$ cat config.mk
export PLATFORM = ihp-sg13g2
export DESIGN_NAME = alu_reg_sequencer
export DESIGN_NICKNAME = d
export VERILOG_FILES = /design/src/rtl/alu_reg_sequencer.sv
export SDC_FILE = /design/constraint.sdc
export NUM_CORES = 1
export LEC_CHECK = 0
export BUFFER_PORTS_ARGS = -buffer_cell sg13g2_buf_2
export CAP_MARGIN = 20
export CELL_PAD_IN_SITES_DETAIL_PLACEMENT = 1
export CELL_PAD_IN_SITES_GLOBAL_PLACEMENT = 2
export CORE_MARGIN = 20
export CORE_UTILIZATION = 28
export DETAILED_ROUTE_END_ITERATION = 8
export PLACE_DENSITY = 0.86
export SLEW_MARGIN = 20
export SYNTH_ARGS = -nofsm -noshare
export SYNTH_HDL_FRONTEND = slang
export SYNTH_SLANG_ARGS = --single-unit
export TNS_END_PERCENT = 10
$ cat constraint.sdc
create_clock -name clk -period 1.16 [get_ports clk]
set_clock_uncertainty 0.2 [all_clocks]
set_input_delay 0.058 -clock clk [delete_from_list [all_inputs] [get_ports clk]]
set_output_delay 0.058 -clock clk [all_outputs]
set_load 0.02 [all_outputs]
$ cat src/rtl/alu_reg_sequencer.sv
// -----------------------------------------------------------------------------
// alu_reg_sequencer
//
// Purpose:
//   Multi-cycle control unit for the ALU/register datapath. It fetches an
//   8-bit instruction byte from the instruction ROM and decodes it. It then
//   sequences the per-cycle control words for the datapath: destination
//   write, B-bus source, register increment, RAM read/write, ALU operation
//   and Z-flag update. It also handles RAM wait states and conditional jumps
//   on the datapath Z flag.
//
// Ports:
//   clk              in   1  system clock, rising edge
//   rst              in   1  synchronous active-high reset
//   start            in   1  1-cycle pulse; leaves IDLE/DONE and starts fetching
//   step             in   1  (ALU_REG_SEQ_STEP_EN only) release from PAUSE
//   INS_BUS          in   8  instruction byte at current PC (combinational ROM)
//   Z                in   1  datapath zero flag
//   C_Control        out  6  destination write select, 0 = no write
//   B_Control        out  3  B-bus source select
//   REG_INC          out  3  register increment select, 0 = none
//   M                out  2  M[1] = RAM read, M[0] = RAM write
//   ALU_sig          out  4  ALU operation
//   Control_Signal_Z out  1  Z-flag update enable
//   busy             out  1  high in every state except IDLE/DONE
//   done             out  1  high in DONE
//   illegal_op       out  1  1-cycle pulse in DECODE on an undefined opcode
//   o_dbg_state      out  3  current FSM state, for observation only
//
// Optional feature (macro ALU_REG_SEQ_STEP_EN):
//   Adds the step input and a PAUSE state. Every return to FETCH after an
//   instruction goes through PAUSE instead. PAUSE waits there until step=1.
//
// Handshake: start is a single-cycle pulse. It is only honoured in IDLE or
// DONE and ignored while busy. There is no back-pressure on any output.
// -----------------------------------------------------------------------------
module alu_reg_sequencer #(
   parameter int unsigned MEM_LAT = 2,      // RAM access length, 1..15
   parameter logic [5:0]  C_AC    = 6'd1,
   parameter logic [5:0]  C_PC    = 6'd2,
   parameter logic [2:0]  B_DR    = 3'd7,
   parameter logic [2:0]  INC_PC  = 3'd1
) (
   input  logic       clk,
   input  logic       rst,
   input  logic       start,
`ifdef ALU_REG_SEQ_STEP_EN
   input  logic       step,
`endif
   input  logic [7:0] INS_BUS,
   input  logic       Z,
   output logic [5:0] C_Control,
   output logic [2:0] B_Control,
   output logic [2:0] REG_INC,
   output logic [1:0] M,
   output logic [3:0] ALU_sig,
   output logic       Control_Signal_Z,
   output logic       busy,
   output logic       done,
   output logic       illegal_op,
   output logic [2:0] o_dbg_state
);

   typedef enum logic [2:0] {
      ST_IDLE   = 3'd0,
      ST_FETCH  = 3'd1,
      ST_DECODE = 3'd2,
      ST_EXEC   = 3'd3,
      ST_MEMW   = 3'd4,
      ST_OPER   = 3'd5,
      ST_DONE   = 3'd6
`ifdef ALU_REG_SEQ_STEP_EN
      , ST_PAUSE = 3'd7
`endif
   } state_t;

   localparam logic [3:0] OP_NOP  = 4'h0;
   localparam logic [3:0] OP_ALU  = 4'h1;
   localparam logic [3:0] OP_LDM  = 4'h2;
   localparam logic [3:0] OP_STM  = 4'h3;
   localparam logic [3:0] OP_MOV  = 4'h4;
   localparam logic [3:0] OP_JZ   = 4'h5;
   localparam logic [3:0] OP_JNZ  = 4'h6;
   localparam logic [3:0] OP_JMP  = 4'h7;
   localparam logic [3:0] OP_HALT = 4'hF;

   // Wait counter start value. MEM_LAT=1 loads 0, which gives a single MEMW cycle.
   localparam logic [3:0] LAT_M1 = 4'(MEM_LAT - 1);

   state_t     r_state;
   state_t     w_next;
   logic [7:0] r_ir;
   logic [3:0] r_wait;

   logic [3:0] w_op;
   logic       w_taken;
   logic       w_last_mem;
   state_t     w_resume;

   assign w_op       = r_ir[7:4];
   assign w_last_mem = (r_wait == 4'd0);
   // Z is sampled combinationally during the OPER cycle.
   assign w_taken    = (w_op == OP_JMP) ||
                       ((w_op == OP_JZ)  &&  Z) ||
                       ((w_op == OP_JNZ) && !Z);

   // After an instruction completes, the FSM goes back to FETCH. In step
   // mode it goes to PAUSE instead.
`ifdef ALU_REG_SEQ_STEP_EN
   assign w_resume = ST_PAUSE;
`else
   assign w_resume = ST_FETCH;
`endif

   assign o_dbg_state = r_state;

   // State, instruction register and wait counter
   always_ff @(posedge clk) begin
      if (rst) begin
         r_state <= ST_IDLE;
         r_ir    <= 8'h00;
         r_wait  <= 4'd0;
      end else begin
         r_state <= w_next;
         if (r_state == ST_FETCH) begin
            r_ir <= INS_BUS;
         end
         // Loading in every DECODE is harmless. Only MEMW reads the count.
         if (r_state == ST_DECODE) begin
            r_wait <= LAT_M1;
         end else if ((r_state == ST_MEMW) && !w_last_mem) begin
            r_wait <= r_wait - 4'd1;
         end
      end
   end

   // Next-state logic
   always_comb begin
      w_next = r_state;
      case (r_state)
         ST_IDLE:   if (start) w_next = ST_FETCH;
         ST_FETCH:  w_next = ST_DECODE;
         ST_DECODE: begin
            case (w_op)
               OP_NOP:                 w_next = w_resume;
               OP_ALU, OP_MOV:         w_next = ST_EXEC;
               OP_LDM, OP_STM:         w_next = ST_MEMW;
               OP_JZ, OP_JNZ, OP_JMP:  w_next = ST_OPER;
               OP_HALT:                w_next = ST_DONE;
               default:                w_next = w_resume;  // illegal acts as NOP
            endcase
         end
         ST_EXEC:   w_next = w_resume;
         ST_MEMW:   if (w_last_mem) w_next = w_resume;
         ST_OPER:   w_next = w_resume;
         ST_DONE:   if (start) w_next = ST_FETCH;
`ifdef ALU_REG_SEQ_STEP_EN
         ST_PAUSE:  if (step) w_next = ST_FETCH;
`endif
         default:   w_next = ST_IDLE;
      endcase
   end

   // Moore output decode: outputs depend on the state and IR. In OPER they
   // also depend on the Z flag.
   always_comb begin
      C_Control        = 6'd0;
      B_Control        = 3'd0;
      REG_INC          = 3'd0;
      M                = 2'b00;
      ALU_sig          = 4'd0;
      Control_Signal_Z = 1'b0;
      busy             = 1'b1;
      done             = 1'b0;
      illegal_op       = 1'b0;
      case (r_state)
         ST_IDLE:  busy = 1'b0;
         ST_FETCH: REG_INC = INC_PC;
         ST_DECODE: begin
            illegal_op = !((w_op <= OP_JMP) || (w_op == OP_HALT));
         end
         ST_EXEC: begin
            B_Control = r_ir[2:0];
            C_Control = C_AC;
            if (w_op == OP_ALU) begin
               ALU_sig          = r_ir[3:0];
               Control_Signal_Z = 1'b1;
            end
         end
         ST_MEMW: begin
            if (w_op == OP_LDM) begin
               M = 2'b10;
               // The last wait cycle captures the RAM data into the accumulator.
               if (w_last_mem) begin
                  B_Control = B_DR;
                  C_Control = C_AC;
               end
            end else begin
               M = 2'b01;
            end
         end
         ST_OPER: begin
            if (w_taken) C_Control = C_PC;
            else         REG_INC   = INC_PC;   // skip the target byte
         end
         ST_DONE: begin
            busy = 1'b0;
            done = 1'b1;
         end
         default: ;
      endcase
   end

endmodule

$ cat ihp-sg13g2_excerpts/config.mk
# Some lines of ihp-sg13g2/config.mk
# A value set with ?= is a default, which the design's own settings replace.
export DONT_USE_CELLS += \
sg13g2_lgcp_1 \
sg13g2_sighold \
sg13g2_slgcp_1 \
sg13g2_dfrbp_2
export IO_PLACER_V ?= Metal2
export IO_PLACER_H ?= Metal3
export MIN_ROUTING_LAYER    ?= Metal2
export MAX_ROUTING_LAYER    ?= Metal5
$ cat ihp-sg13g2_excerpts/tech.lef
# Some lines of ihp-sg13g2/lef/sg13g2_tech.lef
LAYER Metal1
  TYPE ROUTING ;
  DIRECTION HORIZONTAL ;
  PITCH 0.42 ;
  WIDTH 0.16 ;
END Metal1
LAYER Metal2
  TYPE ROUTING ;
  DIRECTION VERTICAL ;
  PITCH 0.48 ;
  WIDTH 0.20 ;
END Metal2
LAYER Metal3
  TYPE ROUTING ;
  DIRECTION HORIZONTAL ;
  PITCH 0.42 ;
  WIDTH 0.20 ;
END Metal3
LAYER Metal4
  TYPE ROUTING ;
  DIRECTION VERTICAL ;
  PITCH 0.48 ;
  WIDTH 0.20 ;
END Metal4
LAYER Metal5
  TYPE ROUTING ;
  DIRECTION HORIZONTAL ;
  PITCH 0.42 ;
  WIDTH 0.20 ;
END Metal5
# Some lines of ihp-sg13g2/lef/sg13g2_stdcell.lef
SITE CoreSite
  CLASS CORE ;
  SIZE 0.48 BY 3.78 ;
END CoreSite
$ cat ihp-sg13g2_excerpts/setRC.tcl
# Some lines of ihp-sg13g2/setRC.tcl
# Resistance in kohm and capacitance in pF, per um of wire. Final timing uses extracted values instead.
set_layer_rc -layer Metal2 -resistance 2.53519E-03 -capacitance 1.69121E-04
set_layer_rc -layer Metal3 -resistance 1.54329E-03 -capacitance 1.82832E-04
set_layer_rc -layer Metal4 -resistance 6.31424E-04 -capacitance 1.66454E-04
set_layer_rc -layer Metal5 -resistance 6.84051E-04 -capacitance 8.57431E-05
set_wire_rc -signal -resistance 2.07259E-03 -capacitance 1.73072E-04
set_wire_rc -clock -resistance 2.48603E-03 -capacitance 1.44812E-04
$ cat ihp-sg13g2_excerpts/cells.lib
/* Excerpt of the cell library that the flow read, with its values unchanged. It holds, for a
   selection of cell families, the type with the most instances after synthesis (run 1). It also
   covers part of the worst setup path after layout (run 1). Delay tables are given for some arcs of
   that path. Everything else is left out. */
/* ihp-sg13g2/lib/sg13g2_stdcell_typ_1p20V_25C.lib */
library (sg13g2_stdcell_typ_1p20V_25C) {
  delay_model : table_lookup;
  capacitive_load_unit (1,pf);
  leakage_power_unit : "1pW";
  time_unit : "1ns";
  voltage_unit : "1V";
  nom_temperature : 25;
  nom_voltage : 1.2;
  operating_conditions (sg13g2_stdcell_typ_1p20V_25C) {
    process : 1;
    temperature : 25;
    voltage : 1.2;
  }
  lu_table_template (TIMING_DELAY_7x7ds1) {
    variable_1 : input_net_transition;
    variable_2 : total_output_net_capacitance;
  }
  cell (sg13g2_a21oi_1) {
    area : 9.072;
    cell_leakage_power : 114.477;
    pin (Y) {
      direction : "output";
      function : "!((A1*A2)+B1)";
      max_capacitance : 0.3;
    }
    pin (A1) {
      direction : "input";
      capacitance : 0.00301392;
      rise_capacitance : 0.00298592;
      fall_capacitance : 0.00304192;
    }
    pin (A2) {
      direction : "input";
      capacitance : 0.00304949;
      rise_capacitance : 0.00309582;
      fall_capacitance : 0.00300316;
    }
    pin (B1) {
      direction : "input";
      capacitance : 0.00287829;
      rise_capacitance : 0.0029488;
      fall_capacitance : 0.00280779;
    }
  }
  cell (sg13g2_and2_1) {
    area : 9.072;
    cell_leakage_power : 137.61;
    pin (X) {
      direction : "output";
      function : "(A*B)";
      max_capacitance : 0.3;
    }
    pin (A) {
      direction : "input";
      capacitance : 0.00254256;
      rise_capacitance : 0.00254437;
      fall_capacitance : 0.00254074;
    }
    pin (B) {
      direction : "input";
      capacitance : 0.00253612;
      rise_capacitance : 0.0025895;
      fall_capacitance : 0.00248274;
    }
  }
  cell (sg13g2_buf_1) {
    area : 7.2576;
    cell_leakage_power : 110.317;
    pin (X) {
      direction : "output";
      function : "A";
      max_capacitance : 0.3;
    }
    pin (A) {
      direction : "input";
      capacitance : 0.00226339;
      rise_capacitance : 0.00229273;
      fall_capacitance : 0.00223405;
    }
  }
  cell (sg13g2_buf_8) {
    area : 23.5872;
    pin (X) {
      direction : "output";
      function : "A";
      max_capacitance : 2.4;
      timing () {
        related_pin : "A";
        timing_sense : positive_unate;
        timing_type : combinational;
        cell_rise (TIMING_DELAY_7x7ds1) {
          index_1 ("0.0186, 0.0966, 0.174, 0.3294, 0.6408, 1.263, 2.5074");
          index_2 ("0.001, 0.1872, 0.312, 0.5184, 0.864, 1.44, 2.4");
          values ( \
            "0.0558704, 0.128711, 0.172578, 0.244419, 0.365035, 0.565099, 0.898737", \
            "0.0936785, 0.167695, 0.211413, 0.283443, 0.403843, 0.604508, 0.938082", \
            "0.118276, 0.194256, 0.23788, 0.309986, 0.430223, 0.630608, 0.964049", \
            "0.153844, 0.234287, 0.277558, 0.348997, 0.468887, 0.668695, 1.00243", \
            "0.202884, 0.292883, 0.335451, 0.406911, 0.526009, 0.725633, 1.05896", \
            "0.269509, 0.377137, 0.419155, 0.489546, 0.608051, 0.806617, 1.13888", \
            "0.359444, 0.487487, 0.536873, 0.606497, 0.725066, 0.923544, 1.25452" \
          );
        }
      }
    }
    pin (A) {
      direction : "input";
      capacitance : 0.00856578;
      rise_capacitance : 0.00870885;
      fall_capacitance : 0.00842272;
    }
  }
  cell (sg13g2_dfrbpq_1) {
    area : 48.9888;
    cell_leakage_power : 510.516;
    pin (Q) {
      direction : "output";
      function : "IQ";
      max_capacitance : 0.3;
      timing () {
        related_pin : "CLK";
        timing_sense : non_unate;
        timing_type : rising_edge;
        cell_fall (TIMING_DELAY_7x7ds1) {
          index_1 ("0.0186, 0.0966, 0.174, 0.3294, 0.6408, 1.263, 2.5074");
          index_2 ("0.001, 0.0234, 0.039, 0.0648, 0.108, 0.18, 0.3");
          values ( \
            "0.154285, 0.209118, 0.243731, 0.300859, 0.396453, 0.555453, 0.820278", \
            "0.191894, 0.246853, 0.281603, 0.338701, 0.434144, 0.593605, 0.857955", \
            "0.217177, 0.272107, 0.306819, 0.363899, 0.459339, 0.618299, 0.883161", \
            "0.253708, 0.308658, 0.343414, 0.400468, 0.495945, 0.654813, 0.919667", \
            "0.304544, 0.359502, 0.394272, 0.451322, 0.546755, 0.705678, 0.97054", \
            "0.373717, 0.428682, 0.463415, 0.520528, 0.615938, 0.774976, 1.03977", \
            "0.460282, 0.51517, 0.549932, 0.607023, 0.702482, 0.861511, 1.12629" \
          );
        }
      }
    }
    pin (CLK) {
      direction : "input";
      capacitance : 0.00276968;
      rise_capacitance : 0.00296935;
      fall_capacitance : 0.00253673;
    }
    pin (D) {
      direction : "input";
      capacitance : 0.00141962;
      rise_capacitance : 0.00140953;
      fall_capacitance : 0.00142972;
    }
    pin (RESET_B) {
      direction : "input";
      capacitance : 0.00508666;
      rise_capacitance : 0.00509659;
      fall_capacitance : 0.00507838;
    }
    ff (IQ,IQN) {
      clear : "RESET_B'";
      clocked_on : "CLK";
      next_state : "D";
    }
  }
  cell (sg13g2_nand2_1) {
    area : 7.2576;
    cell_leakage_power : 81.2456;
    pin (Y) {
      direction : "output";
      function : "!(A*B)";
      max_capacitance : 0.3;
    }
    pin (A) {
      direction : "input";
      capacitance : 0.00288593;
      rise_capacitance : 0.00292764;
      fall_capacitance : 0.00284422;
    }
    pin (B) {
      direction : "input";
      capacitance : 0.00297812;
      rise_capacitance : 0.00309603;
      fall_capacitance : 0.0028602;
    }
  }
  cell (sg13g2_or2_2) {
    area : 10.8864;
    pin (X) {
      direction : "output";
      function : "(A+B)";
      max_capacitance : 0.6;
      timing () {
        related_pin : "A";
        timing_sense : positive_unate;
        timing_type : combinational;
        cell_fall (TIMING_DELAY_7x7ds1) {
          index_1 ("0.0186, 0.0966, 0.174, 0.3294, 0.6408, 1.263, 2.5074");
          index_2 ("0.001, 0.0468, 0.078, 0.1296, 0.216, 0.36, 0.6");
          values ( \
            "0.120569, 0.199018, 0.236608, 0.295678, 0.392412, 0.552065, 0.817967", \
            "0.151225, 0.230196, 0.268125, 0.327146, 0.423749, 0.583564, 0.849459", \
            "0.174911, 0.254961, 0.293035, 0.352274, 0.448916, 0.608921, 0.875103", \
            "0.212216, 0.295897, 0.334406, 0.393909, 0.490658, 0.650561, 0.916336", \
            "0.266902, 0.357146, 0.396738, 0.457039, 0.553795, 0.713829, 0.97956", \
            "0.340435, 0.4432, 0.485506, 0.547161, 0.643461, 0.802925, 1.06844", \
            "0.437949, 0.558947, 0.605648, 0.670843, 0.770231, 0.931074, 1.19526" \
          );
        }
      }
    }
    pin (A) {
      direction : "input";
      capacitance : 0.00245609;
      rise_capacitance : 0.00244437;
      fall_capacitance : 0.00246782;
    }
    pin (B) {
      direction : "input";
      capacitance : 0.00228363;
      rise_capacitance : 0.00233603;
      fall_capacitance : 0.00223122;
    }
  }
}
; ---- Cells and area after synthesis (run 1), for the excerpt's cell types
[synth_cells_by_type]
columns = cell, n, area_um2
row1 = nand2_1, 20, 145.2
row2 = dfrbpq_1, 15, 734.8
row3 = a21oi_1, 10, 90.7
row4 = and2_1, 8, 72.6
row5 = buf_1, 7, 50.8
row6 = other types (26), 62, 707.6
row7 = total, 122, 1801.7

; ---- Worst setup path after layout (run 1), arc by arc
; Extracted parasitics: loads include the wires, and delays are computed at the effective capacitance, not at the whole load.
[layout_launch]
path_kind = reg-to-output
launch_clock_arrival_ns = 0.1827
[layout_path_arcs]
columns = cell, pins, edge_in_out, wire_delay_in_ns, input_slew_ns, output_load_pF, arc_delay_ns
row1 = dfrbpq_1, CLK -> Q, rise -> fall, 0.0000, 0.0363, 0.0059, 0.1747
row2 = or2_2, A -> X, fall -> fall, 0.0000, 0.0275, 0.0203, 0.1569
row3 = nor4_2, C -> Y, fall -> rise, 0.0004, 0.0573, 0.0077, 0.1434
row4 = and2_2, B -> X, rise -> rise, 0.0001, 0.1261, 0.0158, 0.1549
row5 = a21o_1, B1 -> X, rise -> rise, 0.0002, 0.0542, 0.0107, 0.0973
row6 = buf_8, A -> X, rise -> rise, 0.0001, 0.0566, 0.0246, 0.0835
[layout_path_end]
arrival_time_ns = 0.9947
t_required_ns = 0.9020
slack_ns = -0.0927

==> out/qor.txt, run 1 <==
Startpoint Class: flip-flop
Crit path kind: reg -> out
Row cnt: 20
Crit end category: output port
Failing checks: negative setup slack
Buf/Inv on CP: 1
Vias in the first global route: 1129
Final Instance Count excl. Fillers: 210
Crit-path max cell delay: 0.17 ns
I/O pins: 37
Top cell type's share of synthesized area: 40.8%
CTS Root Cell: buf_4
Synth Flop Type: dfrbpq_1
CTS Buffer Depth: 2
Tightest Pin Transition: 0.200 ns
Critical Path AT: 0.99 ns
Core area: 0.00602 mm²
Fill count: 452
Critical Path RT: 0.90 ns
Cell taking the most area after synthesis: dfrbpq_1
Drt wl/cell: 23.3 µm
Post-route DRC: 0
Fin crit share: 108%
Via Count: 1052
First-pass GRT wire length: 7420 µm
Reg2Reg Setup Slack: -0.02 ns
IO Port Bufs: 30
TritonCTS clock tree: done
Seq/Total Area, Yosys: 40.8%
Multi-input logic area: 933 µm²
Reg area: 742 µm²
Cts bufs inserted: 5
Min cycle time layout: 1.25 ns
Starting Density: 29.9%
Die area: 0.0145 mm²
Max FO, Critical Path: 4
Most frequent cell after synthesis: nand2_1
Nets: 221
Vias per inst: 5.01
Synth Register Bits: 15
Post-synth top cells: nand2_1 (20), dfrbpq_1 (15), a21oi_1 (10), and2_1 (8)
RSZ-0062 raised after global routing: true
Htree depth: 2
Synth-to-layout area growth: 51.3%
WL Metal2: 3000 µm
Top post-synthesis cells by area: dfrbpq_1 (41%), nand2_1 (8.1%), a21oi_1 (5.0%)
Final Worst Setup Slack: -0.0927 ns
P_leak: 200 nW
DIE WIDTH: 120 µm
Relative slew margins: 92.0%
Worst-skew pair later-pin latency: 0.18 ns
Power density over the cells: 559 mW/mm²
Worst r2r src: o_dbg_state[0]$_SDFFE_PP0P_
Iteration-0 DRC Markers: 46
GRT Total Usage: 4.80%
Status: complete, but fails checks
Clk sink count: 15
Crit path max-delay family: simple AND/OR/NAND/NOR gates
Final setup vio count: 14
VDD IR-drop max: 6.14 mV
Total Power: 1.52 mW
Place WS: 0.0321 ns
Hold path cells: 2
Die height: 120 µm
Max Fclk: 798 MHz
Post-DRT Antenna Nets: 0
Worst path slowest cell: dfrbpq_1
Worst Hold Launch: r_ir[3]$_SDFFE_PP0P_
Post-Syn Area: 0.00180 mm²
Ratio of cells with drive above 1 in the final layout: 31.4%
Cell chain of the critical path: or2_2 > nor4_2 > and2_2 > a21o_1 > buf_8
Max-fanout violation count: 0
Initial antenna violation count: 0
Routed wl Metal3: 1750 µm
Hold Crit Class: reg -> reg
Post-Syn Instances: 122
Ys Warns: 1
R2r endpoint: r_wait[2]$_SDFFE_PP0P_
MaxCap Viol Count: 0
Drt pass-1 iters: 4
Grt ovf: 0
# diodes: 0
Largest net degree at the start of global routing: 9
Post-Route WL: 4880 µm
Worst Reg-to-Reg Cells: 5
Final Hold Fails: 0
Hold endpoint: r_ir[3]$_SDFFE_PP0P_
Worst hold slack: 0.118 ns
Final Wtd Congestion: 0.491
Placed insts: 176
Clk slew on worst S/H paths: 0.04 ns
Slew Limit Fails: 0
Tap Cells: 0
Metal4 WL: 134 µm
Syn_area_per_cell: 14.8 µm²
Count of cell types in the netlist: 31
Dpl hpwl: 3720 µm
==> power by group <==
group,switching [mW],total (mW),internal (mW)
registers,0.0270,0.798,0.771
logic,0.228,0.410,0.182
clock network,0.135,0.315,0.180
total,0.390,1.52,1.13
==> final cells by class <==
class	instances	share of cell area (%)
clock buffers	7	3.20
inverters	7	1.60
flip-flops and latches	15	27.2
multi-input cells	89	34.2
repair buffers	70	28.0
clock inverters	1	0.200
tie cells	21	5.59
==> sequential cells by signal (all words and copies together), names as in the netlist <==
name	cells
r_ir	8
r_wait	4
o_dbg_state	3
==> worst max-delay path by stage <==
stage / from / endpoint / slack (ns) / depth (start not counted)
floorplan: o_dbg_state[2]$_SDFFE_PP0P_ / B_Control[0] / -0.02 / 5
global placement: r_ir[5]$_SDFFE_PP0P_ / B_Control[1] / 0.05 / 5
detailed placement: o_dbg_state[0]$_SDFFE_PP0P_ / r_wait[2]$_SDFFE_PP0P_ / 0.03 / 4
CTS: r_ir[7]$_SDFFE_PP0P_ / B_Control[1] / -0.08 / 5
global route: r_ir[7]$_SDFFE_PP0P_ / B_Control[2] / -0.18 / 5
finish: r_ir[6]$_SDFFE_PP0P_ / B_Control[2] / -0.09 / 5
==> worst register-to-register path, stage delays in order, from the launching register on <==
cell	delay [ns]
dfrbpq_2	0.20
nand2b_2	0.13
buf_2	0.13
nor4_2	0.14
mux2_1	0.19
and2_1	0.07
==> cells by family after synthesis <==
kind of cell              after synthesis  share of synthesized area (%)
DFF                                    15                           40.8
other                                   2                          0.806
buffers and inverters                  16                           8.36
AOI/OAI and AO/OA                      19                           11.1
xor gates and xnor gates                3                           2.42
and+or+nand+nor                        66                           35.5
muxes                                   1                           1.01
==> cells in the final DEF, fill, tap and decap left out, drive strengths merged, types with 4 or more instances in the layout <==
cell type	instances
a21oi	10
and2	9
buf	67
dfrbpq	15
dlygate4sd3	10
inv	8
nand2	20
nand2b	5
nand3	4
nor2	8
nor2b	4
nor3	5
nor4	5
tiehi	15
tielo	6
==> layer usage <==
| metal | up-vias | global-route usage, % | share of wire [%] |
|---|---|---|---|
| Metal3 | 23 | 6.43 | 36 |
| Metal2 | 459 | 13.4 | 61 |
| Metal4 | 0 | 0.301 | 2.7 |
| Metal5 | - | 0 | 0 |
| Metal1 | 570 | - | - |
==> metrics by stage <==
stage                     TNS [ns]  cell area (µm²)  utilization, %
after floorplan            -0.0818             1940               -
after global placement           0             2230            37.0
after detailed placement         0             2230            37.0
after CTS                   -0.647             2650            44.1
after global routing         -1.99             2730            45.2
final                       -0.617             2730            45.2
==> timing repair <==
action | CTS | global route
endpoints found under the hold margin | 15 | 0
resized for setup | 12 | 10
hold buffers | 10 | 0
setup buffers | 14 | 2
setup endpoints to repair | 13 | 28
cloned | 0 | 0
pin swaps | 7 | 6
(Power assumes the default switching activity.)
==> run 2, diff against run 1 <==
--- a/config.mk
+++ b/config.mk
@@ -17,4 +17,3 @@
 export SYNTH_ARGS = -nofsm -noshare
 export SYNTH_HDL_FRONTEND = slang
 export SYNTH_SLANG_ARGS = --single-unit
-export TNS_END_PERCENT = 10
==> out/qor.txt, run 2 (synthesis results as in run 1) <==
Nets: 227 (was 221)
Vias per inst: 5.01 (about the same)
P_leak: 194 nW (was 200 nW)
Total Power: 1.57 mW (was 1.52 mW)
Hold path cells: 2 (unchanged)
Tap Cells: 0 (unchanged)
Power density over the cells: 546 mW/mm² (was 559 mW/mm²)
Worst-skew pair later-pin latency: 0.18 ns (about the same)
TritonCTS clock tree: done (unchanged)
Row cnt: 20 (unchanged)
Clk sink count: 15 (unchanged)
Critical Path RT: 0.90 ns (about the same)
Relative slew margins: 91.8% (was 92.0%)
Commonest non-fill, non-tap cells in the layout: buf_2 (32), buf_1 (22), nand2_1 (19), tiehi (15) (was buf_2 (32), buf_1 (23), nand2_1 (20), tiehi (15), dfrbpq_1 (11))
Reg2Reg Setup Slack: -0.08 ns (was -0.02 ns)
# diodes: 0 (unchanged)
MaxCap Viol Count: 0 (unchanged)
Starting Density: 29.9% (unchanged)
Die height: 120 µm (unchanged)
First-pass GRT wire length: 7520 µm (was 7420 µm)
Slew Limit Fails: 0 (unchanged)
Worst Hold Launch: r_ir[2]$_SDFFE_PP0P_ (was r_ir[3]$_SDFFE_PP0P_)
Hold Crit Class: reg -> reg (unchanged)
Critical Path AT: 1.01 ns (was 0.99 ns)
Drt pass-1 iters: 4 (unchanged)
Most common cell after layout, fill and taps aside: buf_2 (unchanged)
CTS Root Cell: buf_4 (unchanged)
Failing checks: negative setup slack (unchanged)
Fin crit share: 109% (was 108%)
Via Count: 1083 (was 1052)
Die area: 0.0145 mm² (unchanged)
Crit end category: output port (unchanged)
Largest Register: r_ir (unchanged)
Final Wtd Congestion: 0.491 (unchanged)
Post-route DRC: 0 (unchanged)
VDD IR-drop max: 5.28 mV (was 6.14 mV)
Fill count: 443 (was 452)
Initial antenna violation count: 0 (unchanged)
Place WS: 0.0321 ns (unchanged)
Max FO, Critical Path: 4 (unchanged)
CTS Buffer Depth: 2 (unchanged)
Crit path kind: reg -> out (unchanged)
Final setup vio count: 15 (was 14)
R2r endpoint: r_wait[1]$_SDFFE_PP0P_ (was r_wait[2]$_SDFFE_PP0P_)
Clk slew on worst S/H paths: 0.04 ns (about the same)
Htree depth: 2 (unchanged)
Startpoint Class: flip-flop (unchanged)
Worst r2r src: o_dbg_state[0]$_SDFFE_PP0P_ (unchanged)
Number of flip-flops under the largest register name: 8 (unchanged)
Max-fanout violation count: 0 (unchanged)
Final Worst Setup Slack: -0.107 ns (was -0.0927 ns)
DIE WIDTH: 120 µm (unchanged)
Max Fclk: 789 MHz (was 798 MHz)
Iteration-0 DRC Markers: 54 (was 46)
IO Port Bufs: 30 (unchanged)
Post-DRT Antenna Nets: 0 (unchanged)
Min cycle time layout: 1.27 ns (was 1.25 ns)
Dpl hpwl: 3720 µm (unchanged)
Final Instance Count excl. Fillers: 216 (was 210)
Post-Route WL: 5330 µm (was 4880 µm)
Multi-input logic area: 947 µm² (was 933 µm²)
Status: complete, but fails checks (unchanged)
Ratio of cells with drive above 1 in the final layout: 35.2% (was 31.4%)
Reg area: 742 µm² (unchanged)
Synth-to-layout area growth: 59.9% (was 51.3%)
Core area: 0.00602 mm² (unchanged)
Final Hold Fails: 0 (unchanged)
I/O pins: 37 (unchanged)
RSZ-0062 raised after global routing: true (unchanged)
Largest net degree at the start of global routing: 9 (unchanged)
Grt ovf: 0 (unchanged)
Cts bufs inserted: 5 (unchanged)
Hold endpoint: r_ir[2]$_SDFFE_PP0P_ (was r_ir[3]$_SDFFE_PP0P_)
Drt wl/cell: 24.7 µm (was 23.3 µm)
GRT Total Usage: 4.88% (was 4.80%)
Placed insts: 176 (unchanged)
Worst Reg-to-Reg Cells: 6 (was 5)
Vias in the first global route: 1119 (was 1129)
Tightest Pin Transition: 0.206 ns (was 0.200 ns)
-- run 2: changes by cell type in the layout (fill, tap and decap cells not counted), sizes merged --
| cell | before | now |
|---|---|---|
| buf | 67 | 73 |
-- run 2: layout make-up --
type | count | share of cell area [%]
sequential | 15 | 25.8
timing repair buffer | 76 | 31.3
clock buffer | 7 | 3.02
tie | 21 | 5.29
multi-input combinational | 89 | 32.9
clock inverter | 1 | 0.189
inverter | 7 | 1.57
-- run 2: critical path, stage by stage, from the launching register on --
cell and delay, ns:
dfrbpq_2 0.21, nand2b_1 0.11, nor4_2 0.17, and2_2 0.16
a21o_1 0.10, buf_8 0.08
-- run 2: power breakdown --
group,switching (mW),internal [mW]
Combinational,0.248,0.214
Sequential,0.0275,0.771
Clock,0.133,0.180
Total,0.408,1.16
-- run 2: repair_timing --
action / CTS / global route
setup buffers: 15 / 10
pin swaps: 8 / 15
endpoints found under the setup margin: 13 / 30
hold endpoints to repair: 15 / 0
hold buffers: 10 / 0
resized for setup: 14 / 26
-- run 2: worst max-delay path by stage --
stage | from | endpoint | slack (ns) | cells past startpoint
floorplan | o_dbg_state[2]$_SDFFE_PP0P_ | B_Control[0] | -0.02 | 5
global placement | r_ir[5]$_SDFFE_PP0P_ | B_Control[1] | 0.05 | 5
detailed placement | o_dbg_state[0]$_SDFFE_PP0P_ | r_wait[2]$_SDFFE_PP0P_ | 0.03 | 4
CTS | r_ir[7]$_SDFFE_PP0P_ | B_Control[1] | -0.08 | 5
global route | r_ir[4]$_SDFFE_PP0P_ | B_Control[2] | -0.18 | 5
finish | r_ir[5]$_SDFFE_PP0P_ | B_Control[2] | -0.11 | 5
-- run 2: metrics by stage --
stage                     instance area (µm²)  utilization, %  setup TNS (ns)  hold slack (ns)
after CTS                                2680            44.5          -0.620            0.121
after global placement                   2230            37.0               0           0.0233
after global routing                     2880            47.8           -2.25            0.132
final                                    2880            47.8          -0.961            0.119
after detailed placement                 2230            37.0               0           0.0221
after floorplan                          1940               -         -0.0818          -0.0863
-- run 2: metal layers --
layer	wire length, µm	part of all wire [%]	vias up	track usage [%]
Metal5	0	0	-	0
Metal2	3310	62	478	13.9
Metal1	-	-	579	-
Metal3	1800	34	26	6.43
Metal4	228	4.3	0	0.201
==> run 3, diff against run 2 <==
--- a/config.mk
+++ b/config.mk
@@ -10,9 +10,9 @@
 export CELL_PAD_IN_SITES_DETAIL_PLACEMENT = 1
 export CELL_PAD_IN_SITES_GLOBAL_PLACEMENT = 2
 export CORE_MARGIN = 20
-export CORE_UTILIZATION = 28
+export CORE_UTILIZATION = 31
 export DETAILED_ROUTE_END_ITERATION = 8
-export PLACE_DENSITY = 0.86
+export PLACE_DENSITY = 0.9
 export SLEW_MARGIN = 20
 export SYNTH_ARGS = -nofsm -noshare
 export SYNTH_HDL_FRONTEND = slang
==> constraint.sdc (replaced) <==
create_clock -name clk -period 1.4 [get_ports clk]
set_clock_uncertainty 0.2 [all_clocks]
set_input_delay 0.07 -clock clk [delete_from_list [all_inputs] [get_ports clk]]
set_output_delay 0.07 -clock clk [all_outputs]
set_load 0.02 [all_outputs]
==> out/qor.txt, run 3 (synthesis results as in run 1) <==
Power density over the cells: 489 mW/mm² (was 546 mW/mm²)
IO Port Bufs: 30 (unchanged)
Clk sink count: 15 (unchanged)
Worst path slowest cell: dfrbpq_1 (was dfrbpq_2)
Max FO, Critical Path: 7 (was 4)
Final setup vio count: 0 (was 15)
Min cycle time layout: 1.36 ns
Post-route DRC: 0 (unchanged)
Tightest Pin Transition: 0.197 ns (was 0.206 ns)
Cts bufs inserted: 5 (unchanged)
Most common cell after layout, fill and taps aside: buf_2 (unchanged)
Largest Register: r_ir (unchanged)
Crit path kind: reg -> out (unchanged)
Status: finished clean (was complete, but fails checks)
Worst hold slack: 0.101 ns (was 0.119 ns)
Fill count: 413 (was 443)
Final core utilization: 44.2% (was 47.8%)
Critical Path Start: r_ir[6]$_SDFFE_PP0P_ (was r_ir[5]$_SDFFE_PP0P_)
Setup TNS Final: 0 ns (was -0.961 ns)
Synth-to-layout area growth: 33.6% (was 59.9%)
First-pass GRT wire length: 6470 µm (was 7520 µm)
TritonCTS clock tree: done (unchanged)
# diodes: 0 (unchanged)
Initial antenna violation count: 0 (unchanged)
Number of flip-flops under the largest register name: 8 (unchanged)
CTS Buffer Depth: 2 (unchanged)
Crit end category: output port (unchanged)
Hold Crit Class: reg -> reg (unchanged)
Core area: 0.00545 mm² (was 0.00602 mm²)
Clk slew on worst S/H paths: 0.04 ns (about the same)
Worst r2r src: o_dbg_state[2]$_SDFFE_PP0P_ (was o_dbg_state[0]$_SDFFE_PP0P_)
Worst-skew pair later-pin latency: 0.18 ns (about the same)
Dpl cell area: 0.00214 mm² (was 0.00223 mm²)
P_leak: 182 nW (was 194 nW)
Commonest non-fill, non-tap cells in the layout: buf_2 (31), nand2_1 (20), tiehi (15), dfrbpq_1 (13) (was buf_2 (32), buf_1 (22), nand2_1 (19), tiehi (15))
Iteration-0 DRC Markers: 36 (was 54)
I/O pins: 37 (unchanged)
Max Fclk: 735 MHz
Critical Path AT: 1.09 ns (was 1.01 ns)
Row cnt: 19 (was 20)
Post-Route WL: 4310 µm (was 5330 µm)
Ratio of cells with drive above 1 in the final layout: 26.9% (was 35.2%)
Tap Cells: 0 (unchanged)
Via Count: 924 (was 1083)
Worst Hold Launch: r_ir[3]$_SDFFE_PP0P_ (was r_ir[2]$_SDFFE_PP0P_)
Final Hold Fails: 0 (unchanged)
Drt pass-1 iters: 5 (was 4)
Final Worst Setup Slack: 0.0400 ns (was -0.107 ns)
Relative slew margins: 92.1% (was 91.8%)
Fin crit share: 97.1%
Starting Density: 33.1% (was 29.9%)
MaxCap Viol Count: 0 (unchanged)
GRT Total Usage: 4.39% (was 4.88%)
Slew Limit Fails: 0 (unchanged)
Largest net degree at the start of global routing: 9 (unchanged)
Critical Path RT: 1.13 ns (was 0.90 ns)
Post-DRT Antenna Nets: 0 (unchanged)
Startpoint Class: flip-flop (unchanged)
Die height: 116 µm (was 120 µm)
Drt wl/cell: 23.2 µm (was 24.7 µm)
Place WS: 0.176 ns (was 0.0321 ns)
Reg area: 738 µm² (was 742 µm²)
Multi-input logic area: 904 µm² (was 947 µm²)
VDD IR-drop max: 3.43 mV (was 5.28 mV)
DIE WIDTH: 116 µm (was 120 µm)
Htree depth: 2 (unchanged)
Vias in the first global route: 965 (was 1119)
Cell chain of the critical path: or2_1 > nor3_1 > and2_2 > and2_1 > buf_2 (was nand2b_1 > nor4_2 > and2_2 > a21o_1 > buf_8)
Crit-path max cell delay: 0.23 ns (was 0.21 ns)
Dpl hpwl: 3420 µm (was 3720 µm)
Area of all placed cells without fillers: 0.00241 mm² (was 0.00288 mm²)
CTS Root Cell: buf_4 (unchanged)
Grt ovf: 0 (unchanged)
Vias per inst: 4.97 (was 5.01)
Nets: 199 (was 227)
Max-fanout violation count: 0 (unchanged)
Final Wtd Congestion: 0.511 (was 0.491)
Die area: 0.0135 mm² (was 0.0145 mm²)
-- run 3: stage by stage --
| stage | total power [mW] | std cells |
|---|---|---|
| floorplan | 0.846 | 141 |
| CTS | 1.18 | 184 |
| finish | 1.18 | 186 |
| global route | 1.24 | 186 |
| detailed placement | 0.913 | 167 |
| global placement | 0.907 | 167 |
-- run 3: cell type report --
class                           instances  share of cell area [%]
Clock buffer                            5                    3.01
Clock inverter                          1                   0.226
Inverter                                7                    1.66
Multi-Input combinational cell         89                    37.5
Sequential cell                        15                    30.7
Tie cell                               21                    6.33
Timing Repair Buffer                   48                    20.6
-- run 3: power by group --
part	internal, mW	switching (mW)
Sequential	0.638	0.0376
Clock	0.133	0.113
Combinational	0.109	0.148
Total	0.879	0.299
-- run 3: repair_timing --
action / 4_1_cts / 5_1_grt
pin swaps: 0 / 1
setup buffers: 1 / 2
endpoints found under the setup margin: 4 / 8
endpoints found under the hold margin: 15 / 0
gates resized for setup: 0 / 4
hold buffers: 10 / 0
-- run 3: path summary, 6_finish.rpt --
path,end,slack (ns),cells past startpoint
setup / recovery,ALU_sig[2],0.04,5
hold / removal,r_ir[3]$_SDFFE_PP0P_,0.10,2
setup reg to reg,r_wait[2]$_SDFFE_PP0P_,0.14,5
hold reg to reg,r_ir[3]$_SDFFE_PP0P_,0.10,2
-- run 3: critical path: cells and delay by family, from the launching register on --
kind | cells | cell delay, ns
simple gates | 4 | 0.57
flops | 1 | 0.23
buf+inv | 1 | 0.10
-- run 3: metal layers --
layer / routed length (µm) / vias to the layer above / GRT usage, %
Metal5: 0 / - / 0
Metal4: 31 / 0 / 0
Metal3: 1670 / 12 / 6.28
Metal2: 2610 / 388 / 12.0
Metal1: - / 524 / -
